[config.mk]
export PLATFORM = asap7
export DESIGN_NAME = uart_tx_arbiter
export DESIGN_NICKNAME = d
export VERILOG_FILES = /design/src/rtl/uart_tx_arbiter.sv
export SDC_FILE = /design/constraint.sdc
export NUM_CORES = 1
export LEC_CHECK = 0
export ABC_CLOCK_PERIOD_IN_PS = 310
export CORE_MARGIN = 1
export CORE_UTILIZATION = 58
export CORNER = TC
export DETAILED_ROUTE_END_ITERATION = 7
export DONT_BUFFER_PORTS = 1
export GPL_ROUTABILITY_DRIVEN = 0
export PLACE_DENSITY = 0.76
export SLEW_MARGIN = 20
export SYNTH_ARGS = -nofsm -noshare
export SYNTH_HDL_FRONTEND = slang
export SYNTH_SLANG_ARGS = --single-unit
[constraint.sdc]
# times in ps, capacitances in fF
create_clock -name clk_i -period 310 [get_ports clk_i]
set_input_delay 0 -clock clk_i [delete_from_list [all_inputs] [get_ports clk_i]]
set_output_delay 0 -clock clk_i [all_outputs]
set_load 0.5 [all_outputs]
[src/rtl/uart_tx_arbiter.sv]
// Packet-level round-robin arbiter feeding the shared UART TX FIFO push port.
// Define UART_TX_ARB_HDR_EN to prefix every packet with SYNC_BYTE and the channel ID.
module uart_tx_arbiter #(
  parameter int                    DATA_WIDTH = 8,
  parameter int                    N_REQ      = 2,
  parameter logic [DATA_WIDTH-1:0] SYNC_BYTE  = 8'hA5,
  parameter int                    TIMEOUT    = 1024
) (
  input  logic                          clk_i,
  input  logic                          rst_ni,
  input  logic [N_REQ-1:0]              req_i,
  input  logic [N_REQ-1:0]              valid_i,
  input  logic [N_REQ*DATA_WIDTH-1:0]   data_i,
  input  logic [N_REQ-1:0]              last_i,
  output logic [N_REQ-1:0]              ready_o,
  output logic [N_REQ-1:0]              gnt_o,
  input  logic                          fifo_full_i,
  output logic                          fifo_push_o,
  output logic [DATA_WIDTH-1:0]         fifo_push_data_o,
  output logic                          busy_o,
  output logic [$clog2(N_REQ)-1:0]      cur_ch_o,
  output logic                          timeout_err_o
);
  localparam int CW = $clog2(N_REQ);

  localparam logic [1:0] S_IDLE     = 2'd0;
`ifdef UART_TX_ARB_HDR_EN
  localparam logic [1:0] S_HDR_SYNC = 2'd1;
  localparam logic [1:0] S_HDR_ID   = 2'd2;
  localparam logic [1:0] S_FIRST    = S_HDR_SYNC;
`else
  localparam logic [1:0] S_FIRST    = 2'd3;
`endif
  localparam logic [1:0] S_STREAM   = 2'd3;

  logic [1:0]            state_q, state_d;
  logic [N_REQ-1:0]      gnt_q, gnt_d;
  logic [CW-1:0]         cur_q, cur_d;
  logic [CW-1:0]         rr_q, rr_d;
  logic                  pick_ok;
  logic [CW-1:0]         pick_idx;
  logic [CW:0]           cand;
  logic                  g_valid, g_last;
  logic [DATA_WIDTH-1:0] g_data;
  logic                  push, pkt_end, wd_expire;

  assign g_valid = valid_i[cur_q];
  assign g_last  = last_i[cur_q];
  assign g_data  = data_i[cur_q*DATA_WIDTH +: DATA_WIDTH];

  // Walk from farthest to nearest so the channel right after rr_q is written last and wins.
  always_comb begin
    pick_ok  = 1'b0;
    pick_idx = '0;
    cand     = '0;
    for (int k = N_REQ; k >= 1; k--) begin
      cand = {1'b0, rr_q} + (CW+1)'(k);
      if (cand >= (CW+1)'(N_REQ)) cand = cand - (CW+1)'(N_REQ);
      if (req_i[cand[CW-1:0]]) begin
        pick_ok  = 1'b1;
        pick_idx = cand[CW-1:0];
      end
    end
  end

  always_comb begin
    ready_o          = '0;
    push             = 1'b0;
    fifo_push_data_o = '0;
    case (state_q)
`ifdef UART_TX_ARB_HDR_EN
      S_HDR_SYNC: begin
        push             = ~fifo_full_i;
        fifo_push_data_o = SYNC_BYTE;
      end
      S_HDR_ID: begin
        push             = ~fifo_full_i;
        fifo_push_data_o = DATA_WIDTH'(cur_q);
      end
`endif
      S_STREAM: begin
        ready_o[cur_q]   = ~fifo_full_i;
        push             = g_valid & ~fifo_full_i;
        fifo_push_data_o = g_data;
      end
      default: ;
    endcase
  end

  assign pkt_end = ((state_q == S_STREAM) && push && g_last) || wd_expire;

  always_comb begin
    state_d = state_q;
    gnt_d   = gnt_q;
    cur_d   = cur_q;
    rr_d    = rr_q;
    case (state_q)
      S_IDLE: if (pick_ok) begin
        gnt_d           = '0;
        gnt_d[pick_idx] = 1'b1;
        cur_d           = pick_idx;
        state_d         = S_FIRST;
      end
`ifdef UART_TX_ARB_HDR_EN
      S_HDR_SYNC: if (push) state_d = S_HDR_ID;
      S_HDR_ID:   if (push) state_d = S_STREAM;
`endif
      S_STREAM: ;
      default: state_d = S_IDLE;
    endcase
    // The released channel becomes the pointer, so it searches last next time.
    if (pkt_end) begin
      state_d = S_IDLE;
      gnt_d   = '0;
      rr_d    = cur_q;
    end
  end

  always_ff @(posedge clk_i or negedge rst_ni) begin
    if (!rst_ni) begin
      state_q <= S_IDLE;
      gnt_q   <= '0;
      cur_q   <= '0;
      rr_q    <= CW'(N_REQ-1);
    end else begin
      state_q <= state_d;
      gnt_q   <= gnt_d;
      cur_q   <= cur_d;
      rr_q    <= rr_d;
    end
  end

  generate
    if (TIMEOUT > 0) begin : g_wd
      localparam int WW = $clog2(TIMEOUT+1);
      logic [WW-1:0] wd_q, wd_d;
      // A transfer in the expiry cycle keeps the packet alive.
      assign wd_expire = (state_q != S_IDLE) && !push && (wd_q == WW'(TIMEOUT-1));
      assign wd_d = (state_q == S_IDLE || push || wd_expire) ? '0 : wd_q + WW'(1);
      always_ff @(posedge clk_i or negedge rst_ni) begin
        if (!rst_ni) wd_q <= '0;
        else         wd_q <= wd_d;
      end
    end else begin : g_no_wd
      assign wd_expire = 1'b0;
    end
  endgenerate

  assign fifo_push_o   = push;
  assign gnt_o         = gnt_q;
  assign cur_ch_o      = cur_q;
  assign busy_o        = (state_q != S_IDLE);
  assign timeout_err_o = wd_expire;
endmodule

== Yosys cells after proc, flatten, opt, wreduce, memory -nomap -nowiden ==
Cells that the tools add are included.
W data, S select, Z words.

* Bits in registers: 17
* Bits in latches: 0
* Memory bits (writable): 0
* Memory bits (read-only): 0
* Input port bits: 25
* Output and inout bits: 16
* Word-level logic and storage cells: 71
* Memories kept: 0

* Add/subtract/negate cells: 5
* $mul: 0
* Divide/modulo/power cells: 0
* Order comparisons: 8
* Equality and inequality tests: 4
* Shift operators: 1
* Mux-type cells: 28
* Bitwise operators: 3
* Reductions and logical operators: 17

{| class="wikitable"
|+ Operators by type and width
! kind !! number
|-
| $mux W1 || 17
|-
| $shiftx A16 B5 Y8 || 1
|-
| $mux W2 || 6
|-
| $add A11 B1 Y11 const B || 1
|-
| $eq A11 B10 Y1 const B || 1
|-
| $mux W11 || 1
|-
| $lt A1 B2 Y1 const B || 4
|-
| $mux W8 || 1
|-
| $logic_and A1 B1 Y1 || 6
|-
| $reduce_and A2 Y1 || 3
|-
| $reduce_bool A2 Y1 || 3
|-
| $ge A2 B2 Y1 const B || 2
|-
| $pmux W2 S2 || 1
|-
| $logic_or A1 B1 Y1 || 3
|-
| $ne A3 B3 Y1 const B || 1
|-
| $add A1 B1 Y2 const B || 1
|-
| $add A1 B2 Y2 const B || 1
|-
| $and A2 B2 Y2 || 1
|-
| $demux W1 S1 || 2
|-
| $eq A2 B2 Y1 const B || 1
|-
| $ge A1 B1 Y1 const B || 2
|-
| $logic_not A2 Y1 || 1
|-
| $ne A2 B2 Y1 const B || 1
|-
| $sub A1 B1 Y1 const B || 2
|-
| other kinds (3) || 3
|}

== Logic depth before layout (Yosys ltp) ==
Gate-level depths: netlist of run 1.

* Depth after elaboration: 14
* Gate-level depth with buffers: 6

== Least setup slack after synthesis of run 1 ==
OpenSTA, ideal clock, no wires.

* Kind: reg-to-reg
* Start point: reg g_wd.wd_q[0]
* End point: reg rr_q
* Library setup time: 28.0 ps
* Arrival: 259.4 ps
* Required time: 282.0 ps
* Path slack: 22.6 ps
* Stages on the path, launching flop included: 6
* Path buffers: 0
* Path through: DFFASRHQNx1 OR5x1 OR5x1 NOR3x2 NAND2x1 AOI22x1

* Cells in the longest elaborated chain, start to end: 3

{| class="wikitable"
|+ Ends and longest elaborated chain
! element !! line !! source
|-
| from (decl) || 136 || <nowiki>logic [WW-1:0] wd_q, wd_d;</nowiki>
|-
| from (signal assigned) || 142 || <nowiki>else wd_q <= wd_d;</nowiki>
|-
| $eq A11 B10 Y1 || 138 || <nowiki>assign wd_expire = (state_q != S_IDLE) && !push && (wd_q == WW'(TIMEOUT-1));</nowiki>
|-
| $logic_and A1 B1 Y1 || 138 ||
|-
| $logic_or A1 B1 Y1 || 90 || <nowiki>assign pkt_end = ((state_q == S_STREAM) && push && g_last) || wd_expire;</nowiki>
|-
| to (signal assigned) || 124 || <nowiki>rr_q <= CW'(N_REQ-1);</nowiki>
|-
| to (signal assigned) || 129 || <nowiki>rr_q <= rr_d;</nowiki>
|-
| to (decl) || 39 || <nowiki>logic [CW-1:0] rr_q, rr_d;</nowiki>
|}

Every way passes these cells.
A chain may end at the register's enable or synchronous reset.

== Worst setup path in the final report of run 1 ==
* Start point: reg g_wd.wd_q[2]
* End point: out timeout_err_o

* Cells in the longest elaborated chain, start to end: 2

{| class="wikitable"
|+ Ends and longest elaborated chain
! element !! line !! source
|-
| $eq A11 B10 Y1 || 138 ||
|-
| $logic_and A1 B1 Y1 || 138 ||
|-
| to (decl) || 22 || <nowiki>output logic timeout_err_o</nowiki>
|}

Every way passes these cells.

==> impl_metrics.json, run 1 <==
{
  "path_max_fanout": 4,
  "num_antenna_cells": 0,
  "ir_worst_vdd_v": 0.008131,
  "core_region_area_um2": 23.88,
  "status": "complete, no violations",
  "synth_area_leader_cell": "DFFASRHQNx1",
  "crit_slowest_cell": "DFFASRHQNx1",
  "cts_buffers": 3,
  "grt_pass1_vias": 1052,
  "place_area_um2": 16.15,
  "yosysSeqAreaShare_pct": 42.62,
  "reg2reg_to": "state_q[0]",
  "wire_per_inst_um": 1.644,
  "p_total_uw": 246.3,
  "rsz0062_at_grt": "false",
  "p_leak_nw": 12.15,
  "syn_area_per_cell_um2": 0.1355,
  "via_count": 1052,
  "multi_input_area_um2": 7.552,
  "cp.arrival_ps": 296,
  "m4_length_um": 32,
  "cpLargestDelayFamily": "simple AND/OR/NAND/NOR gates",
  "clk_pin_slew_ps": 27,
  "synth.distinct_cells": 21,
  "drive_gt1_share_pct": 39.72,
  "critPathKind": "flop to primary output",
  "min_path_cells": 4,
  "cts_tree": "built",
  "synth_area_leaders": "DFFASRHQNx1 (43%), AND2x2 (14%), AND3x1 (6.8%)",
  "end_kind": "primary output",
  "period_needed_ps": 296.0,
  "yosysTopAreaCellShare_pct": 42.62,
  "dieArea_um2": 48.34,
  "overflow": 0,
  "nFillCells": 130,
  "dp_hpwl_um": 221.2,
  "finalSetupTns_ps": 0,
  "htreeDepth": 1,
  "min_from": "last_i[0]",
  "crit_path_frequent_cell": "OR5x1",
  "worstRegToRegCells": 6,
  "hold_class": "primary input to flop",
  "cp_cell_sequence": "OR5x1 > OR5x1 > NOR3x2 > NAND2x1 > INVx1",
  "worstHoldEndpoint": "rr_q",
  "max-cap-violations": 0,
  "gr-usage-all-layers_pct": 7.593,
  "maxSlewViolCount": 0,
  "cts-root-buf": "BUFx2",
  "cts-resized-gates": 0,
  "tightest_slew_ps": 72.17,
  "worst_path_largest_cell_delay_ps": 73,
  "fmax_mhz": 3378,
  "grt_max_degree": 17,
  "highest_layer": "M5",
  "fp.dieH_um": 6.953,
  "startpoint_type": "flop",
  "post-route-period-util_pct": 95.48,
  "nNetsFinal": 167,
  "stdcell_area_um2": 17.64,
  "num_rows": 18,
  "totalWireLength_um": 291,
  "r2r-start": "g_wd.wd_q[2]",
  "crit_buf_inv": 1,
  "skew_ps": 3.819,
  "cp_data_required_time_ps": 310,
  "hold_viol": 0,
  "synthesis.area_um2": 14.23,
  "wl_m3_um": 141,
  "seq_area_um2": 6.065,
  "rrSetupSlack_ps": 26,
  "ys_ff_latch": 16,
  "post-route-drc-count": 0,
  "initial_core_util_pct": 59.58,
  "clock_latency_ps": 44,
  "grt_pass1_wl_um": 470,
  "routed_via_density": 5.944,
  "power.density_nw_per_um2": 13960,
  "io_buffer_count": 0,
  "drtIter0Drc": 12,
  "clockBufferDepth": 2,
  "drt-m2-wl_um": 90,
  "syn2layout_area_growth_pct": 23.98,
  "synth_cells": 105,
  "ant_nets": 0,
  "dr.pass1.iters": 2,
  "finalSetupViolations": 0,
  "slew_headroom_pct": 77.45,
  "clkSinkCount": 16,
  "io_pins": 41,
  "die_w_um": 6.953,
  "yosys_warnings": 1
}
-- stage by stage --
stage / instances / hold slack (ps) / setup WS [ps] / utilization [%]
2_1_floorplan: 120 / -26.67 / 22.64 / -
3_3_place_gp: 158 / -24.06 / 41.56 / 67.64
3_5_place_dp: 158 / -24.57 / 33.70 / 67.64
4_1_cts: 176 / 0.1334 / 13.03 / 73.57
5_1_grt: 177 / 0.1755 / 3.282 / 73.87
6_report: 177 / 1.483 / 14.00 / 73.87
-- layout by cell type (no fill, tap or decap), types with 2 or more instances in the layout --
| cell | Yosys | layout |
|---|---|---|
| OAI21x1 | 2 | 2 |
| OR2x2 | 3 | 3 |
| OR5x1 | 2 | 2 |
| AOI211x1 | 2 | 2 |
| NAND2x1 | 9 | 9 |
| INVx1 | 8 | 8 |
| AOI21x1 | 2 | 2 |
| DFFASRHQNx1 | 16 | 16 |
| TIEHIx1 | 1 | 16 |
| BUFx3 | 0 | 5 |
| AND3x1 | 11 | 11 |
| OR3x1 | 4 | 4 |
| XOR2x2 | 2 | 2 |
| AO21x1 | 11 | 11 |
| BUFx2 | 3 | 18 |
| AND2x2 | 23 | 23 |
-- report_power, final --
part	internal [mW]	switching, mW	leakage (nW)	total [mW]
clock network	0.0207	0.0181	0.443	0.0388
logic	0.0713	0.0579	9.18	0.129
registers	0.0670	0.0113	2.52	0.0783
-- flip-flops by register name, summed over array words and instances, names as in the netlist --
register / flops
g_wd.wd_q: 11
cur_ch_o: 1
state_q: 1
gnt_o: 2
rr_q: 1
-- worst max path at each step --
stage	start	to	slack [ps]	depth (start not counted)
after floorplan	g_wd.wd_q[0]	rr_q	23	5
after global placement	g_wd.wd_q[3]	g_wd.wd_q[1]	42	5
after detailed placement	g_wd.wd_q[2]	rr_q	34	5
after CTS	g_wd.wd_q[2]	timeout_err_o	13	5
after global routing	g_wd.wd_q[2]	timeout_err_o	3	5
final	g_wd.wd_q[2]	timeout_err_o	14	5
-- kinds of logic after synthesis --
logic type                count (synthesis)  share of synthesized area (%)
AOI/OAI and AO/OA                        20                          15.06
buffers and inverters                    11                          3.996
xor gates and xnor gates                  2                          2.254
other                                     1                         0.3074
and+or+nand+nor                          55                          35.76
DFF                                      16                          42.62
-- final cells by class --
| cell class | instances | share of cell area [%] |
|---|---|---|
| sequential | 16 | 34.38 |
| tap | 36 | 5.950 |
| tie | 16 | 3.967 |
| inverter | 8 | 1.983 |
| multi-input combinational | 77 | 42.81 |
| timing repair buffer | 20 | 8.678 |
| clock buffer | 4 | 2.231 |
-- what timing repair did --
action                    in CTS  in global routing
setup buffers                  0                  0
hold endpoints to repair      31                  1
hold buffers                  14                  1
-- Yosys cell counts --
library cell	instances
AOI21x1	2
OR2x2	3
AND3x2	1
OR5x1	2
XOR2x2	2
OA211x2	1
TIEHIx1	1
INVx1	8
OR3x1	4
DFFASRHQNx1	16
AND2x2	23
AOI211x1	2
OA21x2	1
NOR2x1	1
OAI21x1	2
NAND2x1	9
AOI22x1	1
BUFx2	3
AND3x1	11
AO21x1	11
NOR3x2	1
-- tightest hold or removal path, cell delays in order --
cell,delay [ps]
AND3x1,16
OAI21x1,14
AND2x2,21
AOI22x1,10
-- layer usage --
metal  vias up  track usage (%)
M3          84            15.14
M1         404                -
M4          30            2.636
M6           0                0
M7           -                0
M2         534            15.58
M5           0            4.087
(Power assumes the default switching activity.)
==> inputs of run 2 (changes only) <==
CORE_UTILIZATION = 60   (was 58)
PLACE_DENSITY = 0.78   (was 0.76)
==> impl_metrics.json, run 2 (same netlist as run 1, synthesis figures left out) <==
{
  "status": "complete, no violations",
  "via_count": 1067,
  "p_leak_nw": 12.26,
  "crit_slowest_cell": "DFFASRHQNx1",
  "dr.pass1.iters": 2,
  "num_antenna_cells": 0,
  "gr-usage-all-layers_pct": 7.486,
  "path_max_fanout": 4,
  "reg2reg_to": "g_wd.wd_q[8]",
  "ir_worst_vdd_v": 0.006260,
  "end_kind": "primary output",
  "worstRegToRegCells": 5,
  "holdBufCountCts": 16,
  "skew_ps": 4.163,
  "grt_pass1_vias": 1013,
  "post-route-drc-count": 0,
  "layout_common_cells": "AND2x2 (23), BUFx2 (19), DFFASRHQNx1 (16), TIEHIx1 (16)",
  "cp_data_required_time_ps": 310,
  "post-route-util_pct": 80.04,
  "fmax_mhz": 3409,
  "cts_tree": "built",
  "clock_latency_ps": 44,
  "layout_commonest_cell": "AND2x2",
  "max-cap-violations": 0,
  "cp_cell_sequence": "OR5x1 > OR5x1 > NOR3x2 > NAND2x1 > INVx1",
  "grt_max_degree": 17,
  "r2r-start": "g_wd.wd_q[2]",
  "tightest_slew_ps": 72.23,
  "power.density_nw_per_um2": 13910,
  "clkSinkCount": 16,
  "initial_core_util_pct": 64.51,
  "cts_setup_buffers": 0,
  "die_w_um": 6.869,
  "cts-resized-gates": 0,
  "startpoint_type": "flop",
  "rsz0062_at_grt": "false",
  "grt_pass1_wl_um": 454,
  "maxSlewViolCount": 0,
  "hold_viol": 0,
  "overflow": 0,
  "cts_buffers": 3,
  "cts-root-buf": "BUFx2",
  "num_rows": 17,
  "ant_nets": 0,
  "nNetsFinal": 168,
  "io_buffer_count": 0,
  "drive_gt1_share_pct": 40.14,
  "clk_pin_slew_ps": 28,
  "totalWireLength_um": 274,
  "core_region_area_um2": 22.06,
  "worst_path_largest_cell_delay_ps": 72,
  "hold_class": "primary input to async pin",
  "io_pins": 41,
  "routed_via_density": 6.063,
  "finalSetupTns_ps": 0,
  "wire_per_inst_um": 1.557,
  "syn2layout_area_growth_pct": 24.08,
  "post-route-period-util_pct": 94.62,
  "dieArea_um2": 47.18,
  "critPathKind": "flop to primary output",
  "largest_reg_flops": 11,
  "crit_path_frequent_cell": "OR5x1",
  "fp.dieH_um": 6.869,
  "htreeDepth": 1,
  "finalSetupViolations": 0,
  "cp.arrival_ps": 293,
  "nFillCells": 89,
  "slew_headroom_pct": 77.43,
  "dp_hpwl_um": 209.4,
  "rrSetupSlack_ps": 34,
  "top_register": "g_wd.wd_q",
  "clockBufferDepth": 2,
  "drtIter0Drc": 2,
  "period_needed_ps": 293.3
}
run 2: metal layers:
layer  up-vias  wire length (um)  track usage [%]  share of wire [%]
M7           -                 0                0                  0
M6           0                 0                0                  0
M5           0                28            4.378                 10
M4          31                32            3.259                 12
M3          85               119            13.36                 43
M2         545                94            16.18                 34
M1         406                 -                -                  -
run 2: area by class of cell:
| class | instances | area (um2) | share of cell area, % |
|---|---|---|---|
| sequential | 16 | 6.065 | 34.35 |
| timing repair buffer | 21 | 1.604 | 9.083 |
| tie | 16 | 0.6998 | 3.964 |
| inverter | 8 | 0.3499 | 1.982 |
| multi-input combinational | 77 | 7.552 | 42.77 |
| clock buffer | 4 | 0.3937 | 2.230 |
| tap | 34 | 0.9914 | 5.615 |
run 2: critical path: cells and delay by family (launching register included):
| kind | cells | cell delay, ps |
|---|---|---|
| simple gates | 4 | 163 |
| flops | 1 | 72 |
| buf+inv | 1 | 13 |
run 2: metrics by stage:
stage	hold slack [ps]	std cells	instance area (um2)	setup WS, ps	power, mW
6_report	4.611	176	17.66	16.67	0.2457
5_1_grt	0.1519	176	17.66	4.535	0.2558
4_1_cts	0.2747	176	17.66	16.17	0.2463
3_5_place_dp	-25.02	156	16.10	37.03	0.1992
3_3_place_gp	-25.14	156	16.10	42.29	0.1980
2_1_floorplan	-26.67	120	14.89	22.64	0.1818
run 2: worst max-delay path by stage:
stage | startpoint | end | slack, ps | cells past startpoint
3_5_place_dp | g_wd.wd_q[2] | g_wd.wd_q[1] | 37 | 5
3_3_place_gp | g_wd.wd_q[3] | g_wd.wd_q[1] | 42 | 5
5_1_grt | g_wd.wd_q[3] | timeout_err_o | 5 | 5
4_1_cts | g_wd.wd_q[2] | timeout_err_o | 16 | 5
6_report | g_wd.wd_q[2] | timeout_err_o | 17 | 5
2_1_floorplan | g_wd.wd_q[0] | rr_q | 23 | 5
run 2: report_power, final:
| group | internal (mW) | switching [mW] | leakage (nW) |
|---|---|---|---|
| logic | 0.0716 | 0.0550 | 9.29 |
| registers | 0.0670 | 0.0130 | 2.52 |
| clock network | 0.0207 | 0.0183 | 0.443 |
==> inputs of run 3 (changes only) <==
--- a/config.mk
+++ b/config.mk
@@ -7,2 +7,3 @@
 export LEC_CHECK = 0
+export ABC_AREA = 1
 export ABC_CLOCK_PERIOD_IN_PS = 310
@@ -11,2 +12,3 @@
 export CORNER = TC
+export CTS_CLUSTER_SIZE = 40
 export DETAILED_ROUTE_END_ITERATION = 7
--- a/constraint.sdc
+++ b/constraint.sdc
@@ -4,2 +4,2 @@
 set_output_delay 0 -clock clk_i [all_outputs]
-set_load 0.5 [all_outputs]
+set_load 5 [all_outputs]
==> impl_metrics.json, run 3 <==
{
  "drtIter0Drc": 21,
  "layout_common_cells": "BUFx2 (18), DFFASRHQNx1 (16), TIEHIx1 (16)",
  "core_region_area_um2": 23.88,
  "syn2layout_area_growth_pct": 19.90,
  "pwr-share-seq_pct": 30.3,
  "routed_via_density": 6.051,
  "end_kind": "flop",
  "ys_ff_latch": 16,
  "top_register": "g_wd.wd_q",
  "cts-resized-gates": 0,
  "drt-m2-wl_um": 91,
  "m4_length_um": 31,
  "overflow": 0,
  "num_rows": 18,
  "multi_input_area_um2": 7.786,
  "post-route-util_pct": 74.66,
  "dieArea_um2": 48.69,
  "worstRegToRegCells": 7,
  "hold_slack_ps": 3.330,
  "yosysMostFrequentCell": "DFFASRHQNx1",
  "grt_pass1_wl_um": 447,
  "clk_pin_slew_ps": 26,
  "startpoint_type": "flop",
  "p_comb_share_pct": 59.6,
  "maxSlewViolCount": 0,
  "clockBufferDepth": 2,
  "period_needed_ps": 261.7,
  "skew_ps": 2.914,
  "io_buffer_count": 0,
  "cp.arrival_ps": 290,
  "p_total_uw": 270.0,
  "die_w_um": 6.978,
  "initial_core_util_pct": 62.27,
  "post-route-period-util_pct": 84.42,
  "p_sw_share_pct": 52.27,
  "via_count": 1071,
  "cp_data_required_time_ps": 339,
  "ant_nets": 0,
  "place_area_um2": 16.52,
  "path_max_fanout": 6,
  "critPathKind": "flop to flop",
  "wl_m3_um": 118,
  "fmax_mhz": 3821,
  "rsz0062_at_grt": "false",
  "yosysSeqAreaShare_pct": 40.78,
  "min_path_cells": 5,
  "ys.flop_type": "DFFASRHQNx1",
  "htreeDepth": 1,
  "gr-usage-all-layers_pct": 7.127,
  "max-cap-violations": 0,
  "p_leak_nw": 11.11,
  "seq_area_um2": 6.065,
  "stdcell_area_um2": 17.83,
  "nFillCells": 118,
  "num_antenna_cells": 0,
  "synth_area_leaders": "DFFASRHQNx1 (41%), AND3x1 (7.1%), AO22x1 (7.1%)",
  "totalWireLength_um": 266,
  "synthesis.area_um2": 14.87,
  "finalSetupTns_ps": 0,
  "synth.distinct_cells": 24,
  "power_frac_clock_pct": 10.2,
  "nNetsFinal": 168,
  "cts-root-buf": "BUFx2",
  "largest_reg_flops": 11,
  "synth_common_cells": "DFFASRHQNx1 (16), INVx1 (14), AND3x1 (12), NOR2x1 (11), NAND2x1 (9)",
  "synth_cells": 108,
  "ir_worst_vdd_v": 0.005298,
  "cts_tree": "built",
  "synth_area_leader_cell": "DFFASRHQNx1",
  "wire_per_inst_um": 1.503,
  "power.switching_uw": 141.1,
  "yosys_warnings": 1,
  "hold_class": "primary input to flop",
  "grt_max_degree": 17,
  "syn_area_per_cell_um2": 0.1377,
  "status": "complete, no violations",
  "layout_commonest_cell": "BUFx2",
  "intPower_uw": 128.9,
  "hold_viol": 0,
  "dp_hpwl_um": 216.1,
  "clkSinkCount": 16,
  "power.density_nw_per_um2": 15140,
  "clock_latency_ps": 42,
  "fp.dieH_um": 6.978,
  "io_pins": 41,
  "tightest_slew_ps": 69.46,
  "finalSetupViolations": 0,
  "yosysTopAreaCellShare_pct": 40.78,
  "grt_pass1_vias": 1054,
  "synthArstFlopShare_pct": 100.0,
  "cts_buffers": 3,
  "drive_gt1_share_pct": 27.66,
  "post-route-drc-count": 0,
  "dr.pass1.iters": 2,
  "slew_headroom_pct": 78.29
}
-- run 3: cell types whose count changed after synthesis, moves of 3 or more --
cell     change
NOR2x1      +10
NAND2x2      +3
AO21x1       -8
NAND3x1      +3
NOR2x2       +3
OAI21x1      +4
INVx1        +6
AND2x2      -19
AO22x1       +8
BUFx2        -3
-- run 3: critical path, stage by stage, from the launching register on --
cell,delay (ps)
DFFASRHQNx1,78
BUFx3,36
NAND2x1,18
OAI21x1,12
BUFx2,21
NAND3x1,28
BUFx2,28
AND3x1,24
-- run 3: logic make-up after synthesis --
logic type                after synthesis  synth area share [%]
xor gates and xnor gates                2                 2.157
other                                   1                0.2941
and+or+nand+nor                        49                 33.04
AOI/OAI and AO/OA                      22                 17.16
buffers and inverters                  18                 6.569
DFF                                    16                 40.78
-- run 3: timing repair --
| item | CTS | global route |
|---|---|---|
| setup buffers | 0 | 0 |
| hold buffers | 15 | 0 |
| hold endpoints to repair | 22 | 0 |
-- run 3: layout make-up --
type	instances	share of cell area, %
tap	36	5.887
inverter	16	4.170
multi-input combinational	73	43.66
clock buffer	3	1.226
timing repair buffer	17	7.114
tie	16	3.925
sequential	16	34.01
-- run 3: routing by layer --
metal	vias to the layer above	global-route usage, %	share of wire, %
M2	555	14.79	34
M5	0	4.870	9.0
M1	402	-	-
M7	-	0	0
M4	26	2.551	12
M3	88	13.17	44
M6	0	0	0
-- run 3: stage by stage --
stage,instances,setup slack [ps]
detailed placement,159,74.68
global placement,159,77.96
CTS,177,52.34
finish,177,48.28
global route,177,43.47
floorplan,123,82.72
-- run 3: power by group through the flow --
stage | Combinational [mW] | Clock, mW | Sequential [mW]
after CTS | 0.161 | 0.0280 | 0.0817
final | 0.161 | 0.0275 | 0.0817
after floorplan | 0.145 | 0 | 0.0770
after global routing | 0.168 | 0.0292 | 0.0826
after global placement | 0.147 | 0 | 0.0826
after detailed placement | 0.149 | 0 | 0.0833
-- run 3: path summary, 6_finish.rpt --
check                               from            end  slack, ps
setup / recovery                cur_ch_o       gnt_o[1]         48
hold / removal                valid_i[1]           rr_q          3
setup reg to reg                cur_ch_o       gnt_o[1]         48
hold reg to reg            g_wd.wd_q[10]  g_wd.wd_q[10]         58
max in group asynchronous         rst_ni           rr_q        260
min in group asynchronous         rst_ni   g_wd.wd_q[6]          7
